File: src/rtl/reg_ctx_pkg.sv
// Shared definitions for the register-context save/restore engine.
// Holds the command opcodes, FSM state encoding and register index width.
// Optional feature macro: CTX_CHECKSUM_EN (checksum byte appended after the registers).
package reg_ctx_pkg;

  localparam int CTX_NUM_REGS = 4;
  localparam int IDX_W        = 2;  // register select width on the rf ports

  localparam logic CTX_OP_SAVE    = 1'b0;
  localparam logic CTX_OP_RESTORE = 1'b1;

  typedef logic [2:0] ctx_state_t;

  localparam logic [2:0] ST_IDLE      = 3'd0;
  localparam logic [2:0] ST_RD_REQ    = 3'd1;
  localparam logic [2:0] ST_RD_WAIT   = 3'd2;
  localparam logic [2:0] ST_MEM_WR    = 3'd3;
  localparam logic [2:0] ST_MEM_RD    = 3'd4;
  localparam logic [2:0] ST_MEM_RWAIT = 3'd5;
  localparam logic [2:0] ST_RF_WR     = 3'd6;
  localparam logic [2:0] ST_DONE      = 3'd7;

endpackage

File: src/rtl/reg_ctx_csum.sv
// XOR checksum accumulator used by the context engine when CTX_CHECKSUM_EN is defined.
// Latency: sum updates the cycle after acc_i; err_o sets the cycle after a failing cmp_i.
// Backpressure: none; strobes are taken as given. err_o is sticky until clr_i or reset.
// Ports: clk/reset; clr_i clears sum and error; acc_i/acc_data_i fold a byte into the sum;
//        cmp_i/cmp_data_i compare a stored checksum with the running sum; sum_o, err_o.
module reg_ctx_csum #(
  parameter int DW = 8
) (
  input  logic          clk,
  input  logic          reset,
  input  logic          clr_i,
  input  logic          acc_i,
  input  logic [DW-1:0] acc_data_i,
  input  logic          cmp_i,
  input  logic [DW-1:0] cmp_data_i,
  output logic [DW-1:0] sum_o,
  output logic          err_o
);

  logic [DW-1:0] sum_q, sum_d;
  logic          err_q, err_d;

  always_comb begin
    sum_d = sum_q;
    err_d = err_q;
    if (clr_i) begin
      sum_d = '0;
      err_d = 1'b0;
    end else begin
      if (acc_i) sum_d = sum_q ^ acc_data_i;
      if (cmp_i && (cmp_data_i != sum_q)) err_d = 1'b1;
    end
  end

  always_ff @(posedge clk) begin
    if (reset) begin
      sum_q <= '0;
      err_q <= 1'b0;
    end else begin
      sum_q <= sum_d;
      err_q <= err_d;
    end
  end

  assign sum_o = sum_q;
  assign err_o = err_q;

endmodule

File: src/rtl/reg_ctx_engine.sv
// Context save/restore engine: moves R0..R3 between the register file and memory at base+idx.
// Latency: 3 cycles per register with gnt tied high; done pulses 13 cycles after accept.
// Backpressure: holds mem_req/addr/we/wdata until mem_gnt; waits indefinitely for mem_rvalid.
// Ports: cmd_* handshake (op, base), busy/done/ctx_err status, rf_rd_*/rf_wr_* register file
//        master ports, mem_* request/grant/rvalid memory master port.
// Config: CTX_CHECKSUM_EN adds an XOR checksum byte at base+NUM_REGS; default build has none.
module reg_ctx_engine
  import reg_ctx_pkg::*;
#(
  parameter int NUM_REGS = CTX_NUM_REGS,
  parameter int DW       = 8,
  parameter int AW       = 8
) (
  input  logic             clk,
  input  logic             reset,
  input  logic             cmd_valid,
  output logic             cmd_ready,
  input  logic             cmd_op,
  input  logic [AW-1:0]    cmd_base,
  output logic             busy,
  output logic             done,
  output logic             ctx_err,
  output logic             rf_rd_en,
  output logic [IDX_W-1:0] rf_rd_sel,
  input  logic [DW-1:0]    rf_rd_data,
  output logic             rf_wr_en,
  output logic [IDX_W-1:0] rf_wr_sel,
  output logic [DW-1:0]    rf_wr_data,
  output logic             mem_req,
  output logic             mem_we,
  output logic [AW-1:0]    mem_addr,
  output logic [DW-1:0]    mem_wdata,
  input  logic             mem_gnt,
  input  logic             mem_rvalid,
  input  logic [DW-1:0]    mem_rdata
);

  // One spare index bit so idx can point at the checksum slot (idx == NUM_REGS).
  localparam int             CW       = IDX_W + 1;
  localparam logic [CW-1:0]  LAST_IDX = CW'(NUM_REGS - 1);

  ctx_state_t     state_q, state_d;
  logic [CW-1:0]  idx_q, idx_d;
  logic [AW-1:0]  base_q, base_d;
  logic [DW-1:0]  buf_q, buf_d;   // wbuf on SAVE, captured read data on RESTORE
  logic           accept;
  logic           in_csum_slot;

  assign accept = cmd_valid && (state_q == ST_IDLE);

`ifdef CTX_CHECKSUM_EN
  localparam logic [CW-1:0] CSUM_IDX = CW'(NUM_REGS);

  logic [DW-1:0] csum_sum;
  logic          csum_err;
  logic          csum_acc;
  logic          csum_cmp;
  logic [DW-1:0] csum_acc_data;

  assign in_csum_slot  = (idx_q == CSUM_IDX);
  // SAVE folds each byte as it leaves the rf; RESTORE folds each byte as it arrives from memory.
  assign csum_acc      = (state_q == ST_RD_WAIT) ||
                         ((state_q == ST_MEM_RWAIT) && mem_rvalid && !in_csum_slot);
  assign csum_acc_data = (state_q == ST_RD_WAIT) ? rf_rd_data : mem_rdata;
  assign csum_cmp      = (state_q == ST_MEM_RWAIT) && mem_rvalid && in_csum_slot;

  reg_ctx_csum #(.DW(DW)) u_csum (
    .clk        (clk),
    .reset      (reset),
    .clr_i      (accept),
    .acc_i      (csum_acc),
    .acc_data_i (csum_acc_data),
    .cmp_i      (csum_cmp),
    .cmp_data_i (mem_rdata),
    .sum_o      (csum_sum),
    .err_o      (csum_err)
  );

  assign ctx_err   = csum_err;
  assign mem_wdata = in_csum_slot ? csum_sum : buf_q;
`else
  assign in_csum_slot = 1'b0;
  assign ctx_err      = 1'b0;
  assign mem_wdata    = buf_q;
`endif

  always_comb begin
    state_d = state_q;
    idx_d   = idx_q;
    base_d  = base_q;
    buf_d   = buf_q;
    case (state_q)
      ST_IDLE: begin
        if (accept) begin
          idx_d   = '0;
          base_d  = cmd_base;
          // The opcode only selects the first state, so it needs no register of its own.
          state_d = (cmd_op == CTX_OP_RESTORE) ? ST_MEM_RD : ST_RD_REQ;
        end
      end
      ST_RD_REQ: state_d = ST_RD_WAIT;
      ST_RD_WAIT: begin
        buf_d   = rf_rd_data;
        state_d = ST_MEM_WR;
      end
      ST_MEM_WR: begin
        if (mem_gnt) begin
          if (in_csum_slot) begin
            state_d = ST_DONE;
          end else if (idx_q == LAST_IDX) begin
`ifdef CTX_CHECKSUM_EN
            idx_d   = CSUM_IDX;   // stay in MEM_WR for the checksum byte
`else
            state_d = ST_DONE;
`endif
          end else begin
            idx_d   = idx_q + 1'b1;
            state_d = ST_RD_REQ;
          end
        end
      end
      ST_MEM_RD: begin
        if (mem_gnt) state_d = ST_MEM_RWAIT;
      end
      ST_MEM_RWAIT: begin
        if (mem_rvalid) begin
          buf_d   = mem_rdata;
          // The checksum byte is only compared, never written to the rf.
          state_d = in_csum_slot ? ST_DONE : ST_RF_WR;
        end
      end
      ST_RF_WR: begin
        if (idx_q == LAST_IDX) begin
`ifdef CTX_CHECKSUM_EN
          idx_d   = CSUM_IDX;
          state_d = ST_MEM_RD;
`else
          state_d = ST_DONE;
`endif
        end else begin
          idx_d   = idx_q + 1'b1;
          state_d = ST_MEM_RD;
        end
      end
      ST_DONE: state_d = ST_IDLE;
      default: state_d = ST_IDLE;
    endcase
  end

  always_ff @(posedge clk) begin
    if (reset) begin
      state_q <= ST_IDLE;
      idx_q   <= '0;
      base_q  <= '0;
      buf_q   <= '0;
    end else begin
      state_q <= state_d;
      idx_q   <= idx_d;
      base_q  <= base_d;
      buf_q   <= buf_d;
    end
  end

  // Read and write rf strobes come from disjoint states, so they never overlap.
  assign cmd_ready  = (state_q == ST_IDLE);
  assign busy       = (state_q != ST_IDLE);
  assign done       = (state_q == ST_DONE);
  assign rf_rd_en   = (state_q == ST_RD_REQ);
  assign rf_rd_sel  = idx_q[IDX_W-1:0];
  assign rf_wr_en   = (state_q == ST_RF_WR);
  assign rf_wr_sel  = idx_q[IDX_W-1:0];
  assign rf_wr_data = buf_q;
  assign mem_req    = (state_q == ST_MEM_WR) || (state_q == ST_MEM_RD);
  assign mem_we     = (state_q == ST_MEM_WR);
  // Natural AW-bit wrap of base+idx.
  assign mem_addr   = base_q + AW'(idx_q);

endmodule

File: config.mk
export PLATFORM = asap7
export DESIGN_NAME = reg_ctx_engine
export DESIGN_NICKNAME = d
export VERILOG_FILES = /design/src/rtl/reg_ctx_pkg.sv /design/src/rtl/reg_ctx_csum.sv /design/src/rtl/reg_ctx_engine.sv
export SDC_FILE = /design/constraint.sdc
export NUM_CORES = 1
export LEC_CHECK = 0
export BUFFER_PORTS_ARGS = -buffer_cell BUFx3_ASAP7_75t_R
export CAP_MARGIN = 20
export CORE_MARGIN = 1
export CORE_UTILIZATION = 40
export CORNER = TC
export CTS_CLUSTER_SIZE = 14
export DETAILED_ROUTE_END_ITERATION = 8
export GPL_ROUTABILITY_DRIVEN = 0
export PLACE_DENSITY = 0.68
export SLEW_MARGIN = 20
export SYNTH_ARGS = -nofsm -noshare
export SYNTH_HDL_FRONTEND = slang
export SYNTH_SLANG_ARGS = --single-unit
File: constraint.sdc
# times in ps, capacitances in fF
create_clock -name clk -period 390 [get_ports clk]
set_clock_uncertainty 15 [all_clocks]
set_input_delay 97.5 -clock clk [delete_from_list [all_inputs] [get_ports clk]]
set_output_delay 97.5 -clock clk [all_outputs]
set_load 5 [all_outputs]
==> impl_metrics.tcl, run 1 <==
set metrics [dict create \
    clkTransAtPathRegs_ps 37 \
    grt_max_degree 20 \
    ctsHoldBuffers 0 \
    maxCapViolations 0 \
    timing.fmax_mhz 2423 \
    p_leak_nw 28.39 \
    hp-start "reset" \
    r2r_setup_slack_ps 88 \
    finalPower_w 0.0004088 \
    crit_chain "OR2x2 > MAJx2 > MAJx2 > OR5x1 > XOR2x2 > BUFx6f" \
    cts_buffers 3 \
    violations "negative setup slack" \
    cts_num_sinks 22 \
    finalHoldViolCount 0 \
    wl_per_cell_um 1.527 \
    layout.nets 264 \
    maxSlewViolCount 0 \
    reg2regPathDepth 5 \
    worst_slew_margin_rel_pct 58.53 \
    antenna_left 0 \
    tritoncts "done" \
    r2r_start "state_q[0]$_SDFFE_PP0P_" \
    rsz0062_at_grt "true" \
    cp_common_cell "MAJx2" \
    syn_avg_cell_area_um2 0.1190 \
    area_growth_pct 29.98 \
    setup_ws_ps -22.77 \
    dp_cells 276 \
    worstPathArrival_ps 300 \
    io_buffer_count 64 \
    antenna_cells 0 \
    drtIter0Drc 52 \
    vias 1683 \
    cp-start-kind "flop" \
    irDropWorstVdd_uv 3026 \
    initial_utilization_pct 41.93 \
    end_kind "primary output" \
    ys_seq_area_share_pct 30.12 \
    die_area_um2 86.43 \
    outcome "finished with violations" \
    p_per_area_nw_per_um2 14760 \
    drive_above_1_share_pct 56.28 \
    critPathRequiredTime_ps 278 \
    row_count 26 \
    post-dp-hpwl_um 339.3 \
    instances_no_fill 283 \
    fp.dieH_um 9.297 \
    holdPathStages 2 \
    layout_worst_path_cycle_share_pct 105.8 \
    ys_ff_latch 22 \
    grt_pass1_vias 1654 \
    grt_usage_pct 6.283 \
    yosys_warnings 1 \
    crit_type "flop to primary output" \
    slowest_delay_ps 59 \
    finalWirelength_um 432 \
    overflow 0 \
    setup_violations 4 \
    finalCriticalPeriod_ps 412.8 \
    syn-num-nets 210 \
    clockBufferDepth 2 \
    whs_ps 36.80 \
    first_pass_iters 3 \
    min_to "idx_q[0]$_SDFFE_PP0P_" \
    htreeDepth 1 \
    r2r-end "mem_wdata[2]$_SDFFE_PP0P_" \
    synthCells 179 \
    critPathMaxFanout 3 \
    root_buffer "BUFx2" \
    ioPinCount 66 \
    max_slew.worst_pin.slew_ps 132.7 \
    die_x_um 9.297 \
    clk_latency_ps 47 \
    yosysUniqueCellTypes 32 \
    holdCritPathClass "primary input to flop" \
    crit_slowest_cell "DFFHQNx1" \
    grt_pass1_wl_um 715 \
    drc 0 \
    syn_area_um2 21.30 \
    core_area_um2 50.80 \
    viasPerCell 5.947 \
]
==> Yosys cell counts (all sizes together) <==
| master | n | area share (%) |
|---|---|---|
| AO22 | 1 | 0.62 |
| OR2 | 2 | 0.82 |
| MAJ | 4 | 2.5 |
| AOI21 | 2 | 1.1 |
| AO21 | 14 | 5.7 |
| AOI22 | 1 | 0.68 |
| XNOR2 | 2 | 1.5 |
| BUF | 23 | 9.4 |
| AO32 | 1 | 0.55 |
| DFFHQN | 22 | 30 |
| NAND2 | 20 | 8.8 |
| INV | 21 | 4.7 |
| OA211 | 18 | 9.9 |
| TIELO | 1 | 0.21 |
| OR4 | 2 | 0.96 |
| FA | 1 | 0.96 |
| NOR2 | 5 | 2.1 |
| OAI21 | 3 | 1.6 |
| XOR2 | 6 | 4.5 |
| AO222 | 1 | 0.82 |
| AND2 | 14 | 6.0 |
| OA21 | 1 | 0.48 |
| OR3 | 4 | 1.6 |
| OR5 | 2 | 1.2 |
| AND3 | 8 | 3.3 |
==> final cells by class <==
cell class / count / area, um2
sequential: 22 / 6.415
tie: 1 / 0.04374
inverter: 21 / 1.021
multi-input combinational: 112 / 11.85
timing repair buffer: 72 / 6.619
tap: 52 / 1.516
fill: 293 / 23.11
clock buffer: 3 / 0.2187
==> state kept, by name, summed over array words and instances, names as in the netlist <==
| signal | cells |
|---|---|
| state_q | 3 |
| mem_wdata | 8 |
| base_q | 8 |
| idx_q | 3 |
==> metal layers <==
layer | wire length [um] | share of wire (%) | global-route usage [%] | up-vias
M7 | 0 | 0 | 0 | -
M6 | 0 | 0 | 0 | 0
M5 | 35 | 8.1 | 3.426 | 0
M4 | 32 | 7.4 | 1.875 | 45
M3 | 196 | 45 | 12.09 | 94
M2 | 167 | 39 | 13.32 | 858
M1 | - | - | - | 686
==> what timing repair did <==
action                                  4_1_cts  5_1_grt
gates resized for setup                      10        3
setup buffers                                 4        0
endpoints found under the setup margin        4        6
pin swaps                                     8        6
==> kinds of logic after synthesis <==
| logic type | synth area share [%] |
|---|---|
| AO/OA/AOI/OAI | 21.49 |
| XOR/XNOR | 6.023 |
| adder cells (fa/ha/maj) | 3.422 |
| buffers and inverters | 14.03 |
| flip-flops | 30.12 |
| other | 0.2053 |
| AND/OR/NAND/NOR | 24.71 |
==> where the power goes <==
group	internal (W)	total (W)	switching, W
clock	0.00000809	0.0000282	0.0000201
sequential	0.000101	0.000123	0.0000217
combinational	0.000120	0.000258	0.000138
==> critical path: cells and delay by family, from the launching register on <==
kind	cells	cell delay, ps
AND/OR/NAND/NOR	2	79
buffers and inverters	1	19
adder cells (fa/ha/maj)	2	58
XOR/XNOR	1	36
flip-flops	1	59
==> worst max path at each step <==
| stage | start | to | slack [ps] |
|---|---|---|---|
| 3_5_place_dp | idx_q[1]$_SDFFE_PP0P_ | mem_addr[6] | 18 |
| 4_1_cts | idx_q[0]$_SDFFE_PP0P_ | mem_addr[7] | -22 |
| 3_3_place_gp | idx_q[1]$_SDFFE_PP0P_ | mem_addr[6] | 22 |
| 2_1_floorplan | idx_q[0]$_SDFFE_PP0P_ | mem_addr[7] | 25 |
| 6_report | idx_q[0]$_SDFFE_PP0P_ | mem_addr[7] | -23 |
| 5_1_grt | idx_q[0]$_SDFFE_PP0P_ | mem_addr[7] | -31 |
==> placed cells by master (no fill, tap or decap), types with 2 or more instances in the layout <==
| cell type | n |
|---|---|
| BUFx3 | 66 |
| DFFHQNx1 | 22 |
| NAND2x1 | 18 |
| OA211x2 | 18 |
| INVx1 | 17 |
| AO21x1 | 14 |
| AND2x2 | 13 |
| AND3x1 | 8 |
| XOR2x2 | 6 |
| NOR2x1 | 5 |
| BUFx6f | 5 |
| MAJx2 | 4 |
| OR3x1 | 4 |
| OAI21x1 | 3 |
| BUFx2 | 3 |
| INVx2 | 2 |
| OR2x2 | 2 |
| XNOR2x2 | 2 |
| NAND2x2 | 2 |
| OR4x1 | 2 |
| AOI21x1 | 2 |
==> stage by stage <==
| step | area, um2 | util, % | worst slack [ps] | TNS [ps] |
|---|---|---|---|---|
| finish | 27.69 | 54.51 | -22.77 | -50.77 |
| global route | 27.69 | 54.51 | -30.64 | -85.87 |
| CTS | 27.60 | 54.33 | -21.61 | -44.81 |
| detailed placement | 26.77 | 52.70 | 17.52 | 0 |
| global placement | 26.77 | 52.70 | 21.69 | 0 |
| floorplan | 21.30 | - | 24.87 | 0 |
Note: power is estimated with default switching activity, not from simulation.
==> run 2: changes to the inputs <==
- clock period: 390 -> 474 ps (I/O delays scaled with it)
==> run 2 against run 1 <==
The flow now finishes without violations. Sequential share of layout area grew 0.77 points. Utilization fell by 1.8 points. Register-to-register slack better by 43 ps. Setup slack better by 43 ps. Wire length shrank 0.46%. Highest routed layer unchanged.
==> impl_metrics.tcl, run 2 (synthesized netlist as in run 1, its figures left out) <==
set metrics [dict create \
    clkTransAtPathRegs_ps 39 \
    ctsResizeCount 0 \
    io_buffer_count 64 \
    antenna_left 0 \
    clk_latency_ps 49 \
    rsz0062_at_grt "false" \
    multi_input_area_um2 11.85 \
    timing.fmax_mhz 2201 \
    maxSlewViolCount 0 \
    ff_latch_area_um2 6.415 \
    finalWirelength_um 430 \
    end_kind "primary output" \
    layout_worst_path_cycle_share_pct 95.83 \
    irDropWorstVdd_uv 1933 \
    critPathMaxFanout 3 \
    outcome "completed" \
    swShare_pct 44.65 \
    critPathRequiredTime_ps 341 \
    tritoncts "done" \
    finalCriticalPeriod_ps 454.3 \
    cts_num_sinks 22 \
    p_int_w 0.0001824 \
    holdPathStages 1 \
    wl_m2_um 166 \
    maxCapViolations 0 \
    core_area_um2 50.80 \
    finalSetupTns_ps 0 \
    grt_usage_pct 6.103 \
    drive_above_1_share_pct 54.22 \
    ctsHoldBuffers 0 \
    root_buffer "BUFx2" \
    die_area_um2 86.43 \
    area_growth_pct 25.81 \
    cp-start-kind "flop" \
    holdCritPathClass "flop to flop" \
    row_count 26 \
    p_per_area_nw_per_um2 12300 \
    first_pass_iters 3 \
    r2r-end "mem_wdata[3]$_SDFFE_PP0P_" \
    htreeDepth 1 \
    drtIter0Drc 24 \
    grt_max_degree 20 \
    final_cell_mix "65 x BUFx3, 22 x DFFHQNx1, 19 x INVx1, 18 x NAND2x1, 18 x OA211x2" \
    dr_wl_m3_um 188 \
    p_leak_nw 26.40 \
    seq_power_share_pct 32.0 \
    min_to "idx_q[1]$_SDFFE_PP0P_" \
    reg2regPathDepth 5 \
    cts_buffers 3 \
    layout.nets 257 \
    initial_utilization_pct 41.93 \
    worstPathArrival_ps 321 \
    grt_pass1_vias 1576 \
    finalHoldViolCount 0 \
    vias 1626 \
    ioPinCount 66 \
    finalPower_w 0.0003295 \
    combPwrFrac_pct 60.3 \
    hp-start "idx_q[1]$_SDFFE_PP0P_" \
    fill_cells 295 \
    grt_pass1_wl_um 694 \
    viasPerCell 5.870 \
    clockPowerShare_pct 7.6 \
    drc 0 \
    post-dp-hpwl_um 339.6 \
    die_x_um 9.297 \
    crit_type "flop to primary output" \
    post-cts-setup-buffer-count 0 \
    max_slew.worst_pin.slew_ps 145.8 \
    antenna_cells 0 \
    r2r_setup_slack_ps 131 \
    clockBufferDepth 2 \
    fp.dieH_um 9.297 \
    setup_violations 0 \
    worst_slew_margin_rel_pct 54.44 \
    overflow 0 \
    dr_wl_m4_um 36 \
    r2r_start "state_q[2]$_SDFFE_PP0P_" \
    p_switching_w 0.0001471 \
    mostFrequentLayoutCell "BUFx3" \
    wl_per_cell_um 1.552 \
]
-- run 2: cell types whose count changed in the layout (fill, tap and decap cells not counted), sizes merged --
cell,previous run,this run
BUF,75,68
INV,21,22
-- run 2: worst max-delay path by stage --
stage | start | to | slack, ps | cells past startpoint
4_1_cts | base_q[0]$_SDFFE_PP0P_ | mem_addr[6] | 19 | 7
6_report | base_q[0]$_SDFFE_PP0P_ | mem_addr[6] | 20 | 7
3_5_place_dp | base_q[0]$_SDFFE_PP0P_ | mem_addr[6] | 80 | 7
5_1_grt | base_q[0]$_SDFFE_PP0P_ | mem_addr[6] | 9 | 7
3_3_place_gp | base_q[0]$_SDFFE_PP0P_ | mem_addr[7] | 82 | 6
2_1_floorplan | idx_q[0]$_SDFFE_PP0P_ | mem_addr[7] | 88 | 6
-- run 2: through the flow --
step	worst slack, ps	util [%]	instances	cell area (um2)	hold WS [ps]
3_3_place_gp	82.15	52.18	273	26.51	46.86
4_1_cts	19.20	52.76	277	26.80	46.80
6_report	19.74	52.76	277	26.80	46.43
2_1_floorplan	87.87	-	179	21.30	44.79
5_1_grt	9.332	52.76	277	26.80	50.05
3_5_place_dp	80.49	52.18	273	26.51	48.30
-- run 2: layout make-up --
class	count	area share, %
timing repair buffer	65	21.22
clock inverter	1	0.2720
multi-input combinational	112	44.23
clock buffer	3	0.8161
tie	1	0.1632
inverter	21	3.700
sequential	22	23.94
tap	52	5.658
-- run 2: layer usage --
metal	global-route usage, %	share of wire, %
M7	0	0
M6	0	0
M5	3.867	8.8
M4	2.016	8.4
M3	11.18	44
M2	12.96	39
-- run 2: power by group through the flow --
stage	Clock (W)	Combinational, W	Sequential [W]
after floorplan	0	0.000170	0.0000990
after global placement	0	0.000199	0.000108
after detailed placement	0	0.000200	0.000108
after CTS	0.0000258	0.000200	0.000106
after global routing	0.0000272	0.000207	0.000107
final	0.0000251	0.000199	0.000106
-- run 2: critical path, stage by stage (launching register included) --
cell and delay (ps):
DFFHQNx1 68, OR2x2 32, INVx1 13, FAx1 26
MAJx2 35, OR4x1 40, XOR2x2 35, BUFx3 22
==> run 3: changes to the inputs <==
- CORE_UTILIZATION: 40 -> 50
- PLACE_DENSITY: 0.68 -> 0.82
==> run 3 against run 2 <==
Utilization up 13 points. Clock power down 11%. Non-clock buffer count is the same. Sequential cell count is the same. Via count decreased by 0.31%. Maximum frequency grew 0.67%. Design area down 0.92%. Final cell count down 2.5%. Critical path type unchanged.
==> impl_metrics.tcl, run 3 (synthesized netlist as in run 1, its figures left out) <==
set metrics [dict create \
    fill_cells 261 \
    finalCriticalPeriod_ps 451.2 \
    ctsResizeCount 0 \
    worstPathArrival_ps 318 \
    area_growth_pct 24.64 \
    fp.dieH_um 8.527 \
    max_slew.worst_pin.slew_ps 139.6 \
    critPathRequiredTime_ps 341 \
    swShare_pct 44.23 \
    setup_violations 0 \
    first_pass_iters 4 \
    mostFrequentLayoutCell "BUFx3" \
    vias 1621 \
    dp_slack_ps 79.75 \
    drc 0 \
    die_area_um2 72.71 \
    worst_slew_margin_rel_pct 56.39 \
    outcome "completed" \
    antenna_cells 0 \
    ff_latch_area_um2 6.415 \
    holdCritPathClass "flop to flop" \
    holdPathStages 1 \
    finalSetupTns_ps 0 \
    clkTransAtPathRegs_ps 36 \
    clk_latency_ps 47 \
    multi_input_area_um2 11.85 \
    drive_above_1_share_pct 54.02 \
    final_core_util_pct 65.98 \
    finalWirelength_um 403 \
    grt_usage_pct 6.909 \
    viasPerCell 6.004 \
    p_leak_nw 26.32 \
    wl_per_cell_um 1.493 \
    post-dp-hpwl_um 331.3 \
    setup_ws_ps 22.76 \
    ctsHoldBuffers 0 \
    maxSlewViolCount 0 \
    tritoncts "done" \
    min_to "idx_q[1]$_SDFFE_PP0P_" \
    clockPowerShare_pct 6.9 \
    htreeDepth 1 \
    drtIter0Drc 28 \
    maxCapViolations 0 \
    rsz0062_at_grt "false" \
    clockBufferDepth 2 \
    root_buffer "BUFx2" \
    crit_type "flop to primary output" \
    die_x_um 8.527 \
    cp-start-kind "flop" \
    core_area_um2 40.24 \
    r2r_start "state_q[2]$_SDFFE_PP0P_" \
    layout_worst_path_cycle_share_pct 95.20 \
    combPwrFrac_pct 60.8 \
    dr_wl_m3_um 187 \
    overflow 0 \
    finalHoldViolCount 0 \
    antenna_left 0 \
    ioPinCount 66 \
    r2r_setup_slack_ps 137 \
    dr_wl_m4_um 45 \
    startpoint "base_q[0]$_SDFFE_PP0P_" \
    cts_buffers 3 \
    grt_max_degree 20 \
    final_cell_mix "65 x BUFx3, 22 x DFFHQNx1, 19 x INVx1, 18 x NAND2x1, 18 x OA211x2" \
    seq_power_share_pct 32.3 \
    p_switching_w 0.0001440 \
    grt_pass1_wl_um 635 \
    timing.fmax_mhz 2216 \
    io_buffer_count 64 \
    end_kind "primary output" \
    initial_utilization_pct 52.93 \
    wl_m2_um 134 \
    cts_num_sinks 22 \
    hp-start "idx_q[1]$_SDFFE_PP0P_" \
    post-cts-setup-buffer-count 0 \
    p_int_w 0.0001815 \
    r2r-end "mem_wdata[4]$_SDFFE_PP0P_" \
    critPathMaxFanout 3 \
    layout.nets 257 \
    irDropWorstVdd_uv 3711 \
    p_per_area_nw_per_um2 12260 \
    grt_pass1_vias 1563 \
    reg2regPathDepth 5 \
    row_count 23 \
]
## run 3: cell types whose count changed in the layout (fill, tap and decap cells not counted), sizes merged
| cell | change |
|---|---|
| INV | -1 |
## run 3: power groups by stage
stage               clock network [W]  registers (W)  logic [W]
finish                      0.0000224       0.000105   0.000198
global route                0.0000235       0.000107   0.000206
CTS                         0.0000227       0.000105   0.000199
detailed placement                  0       0.000108   0.000199
global placement                    0       0.000108   0.000198
floorplan                           0      0.0000990   0.000170
## run 3: how the worst max path moves through the flow
stage                   to  slack (ps)  cells after the start
2_1_floorplan  mem_addr[7]          88                      6
3_5_place_dp   mem_addr[6]          80                      7
6_report       mem_addr[6]          23                      7
4_1_cts        mem_addr[6]          22                      7
5_1_grt        mem_addr[6]          16                      7
3_3_place_gp   mem_addr[6]          82                      7
## run 3: cell type report
type                    count  area share [%]
inverters                  21           3.734
flip-flops and latches     22           24.16
repair buffers             65           21.42
tie cells                   1          0.1647
multi-input cells         112           44.65
clock buffers               3          0.8237
well taps                  46           5.052
## run 3: layer usage
layer	share of wire, %	vias to the layer above	global-route usage, %
M3	46	92	13.55
M4	11	42	2.837
M1	-	672	-
M6	0	0	0
M5	8.7	0	3.534
M2	33	815	13.98
M7	0	-	0
## run 3: per-stage QoR
| step | area, um2 | cells | hold WS, ps | total power [W] |
|---|---|---|---|---|
| 2_1_floorplan | 21.30 | 179 | 44.79 | 0.0002691 |
| 3_3_place_gp | 26.33 | 267 | 47.11 | 0.0003061 |
| 3_5_place_dp | 26.33 | 267 | 48.29 | 0.0003068 |
| 4_1_cts | 26.55 | 270 | 47.22 | 0.0003272 |
| 5_1_grt | 26.55 | 270 | 49.78 | 0.0003364 |
| 6_report | 26.55 | 270 | 47.50 | 0.0003255 |
## run 3: worst max-delay path, stage by stage (launching register included)
cell	delay, ps
DFFHQNx1	67
OR2x2	32
INVx1	13
FAx1	26
MAJx2	35
OR4x1	39
XOR2x2	35
BUFx3	23
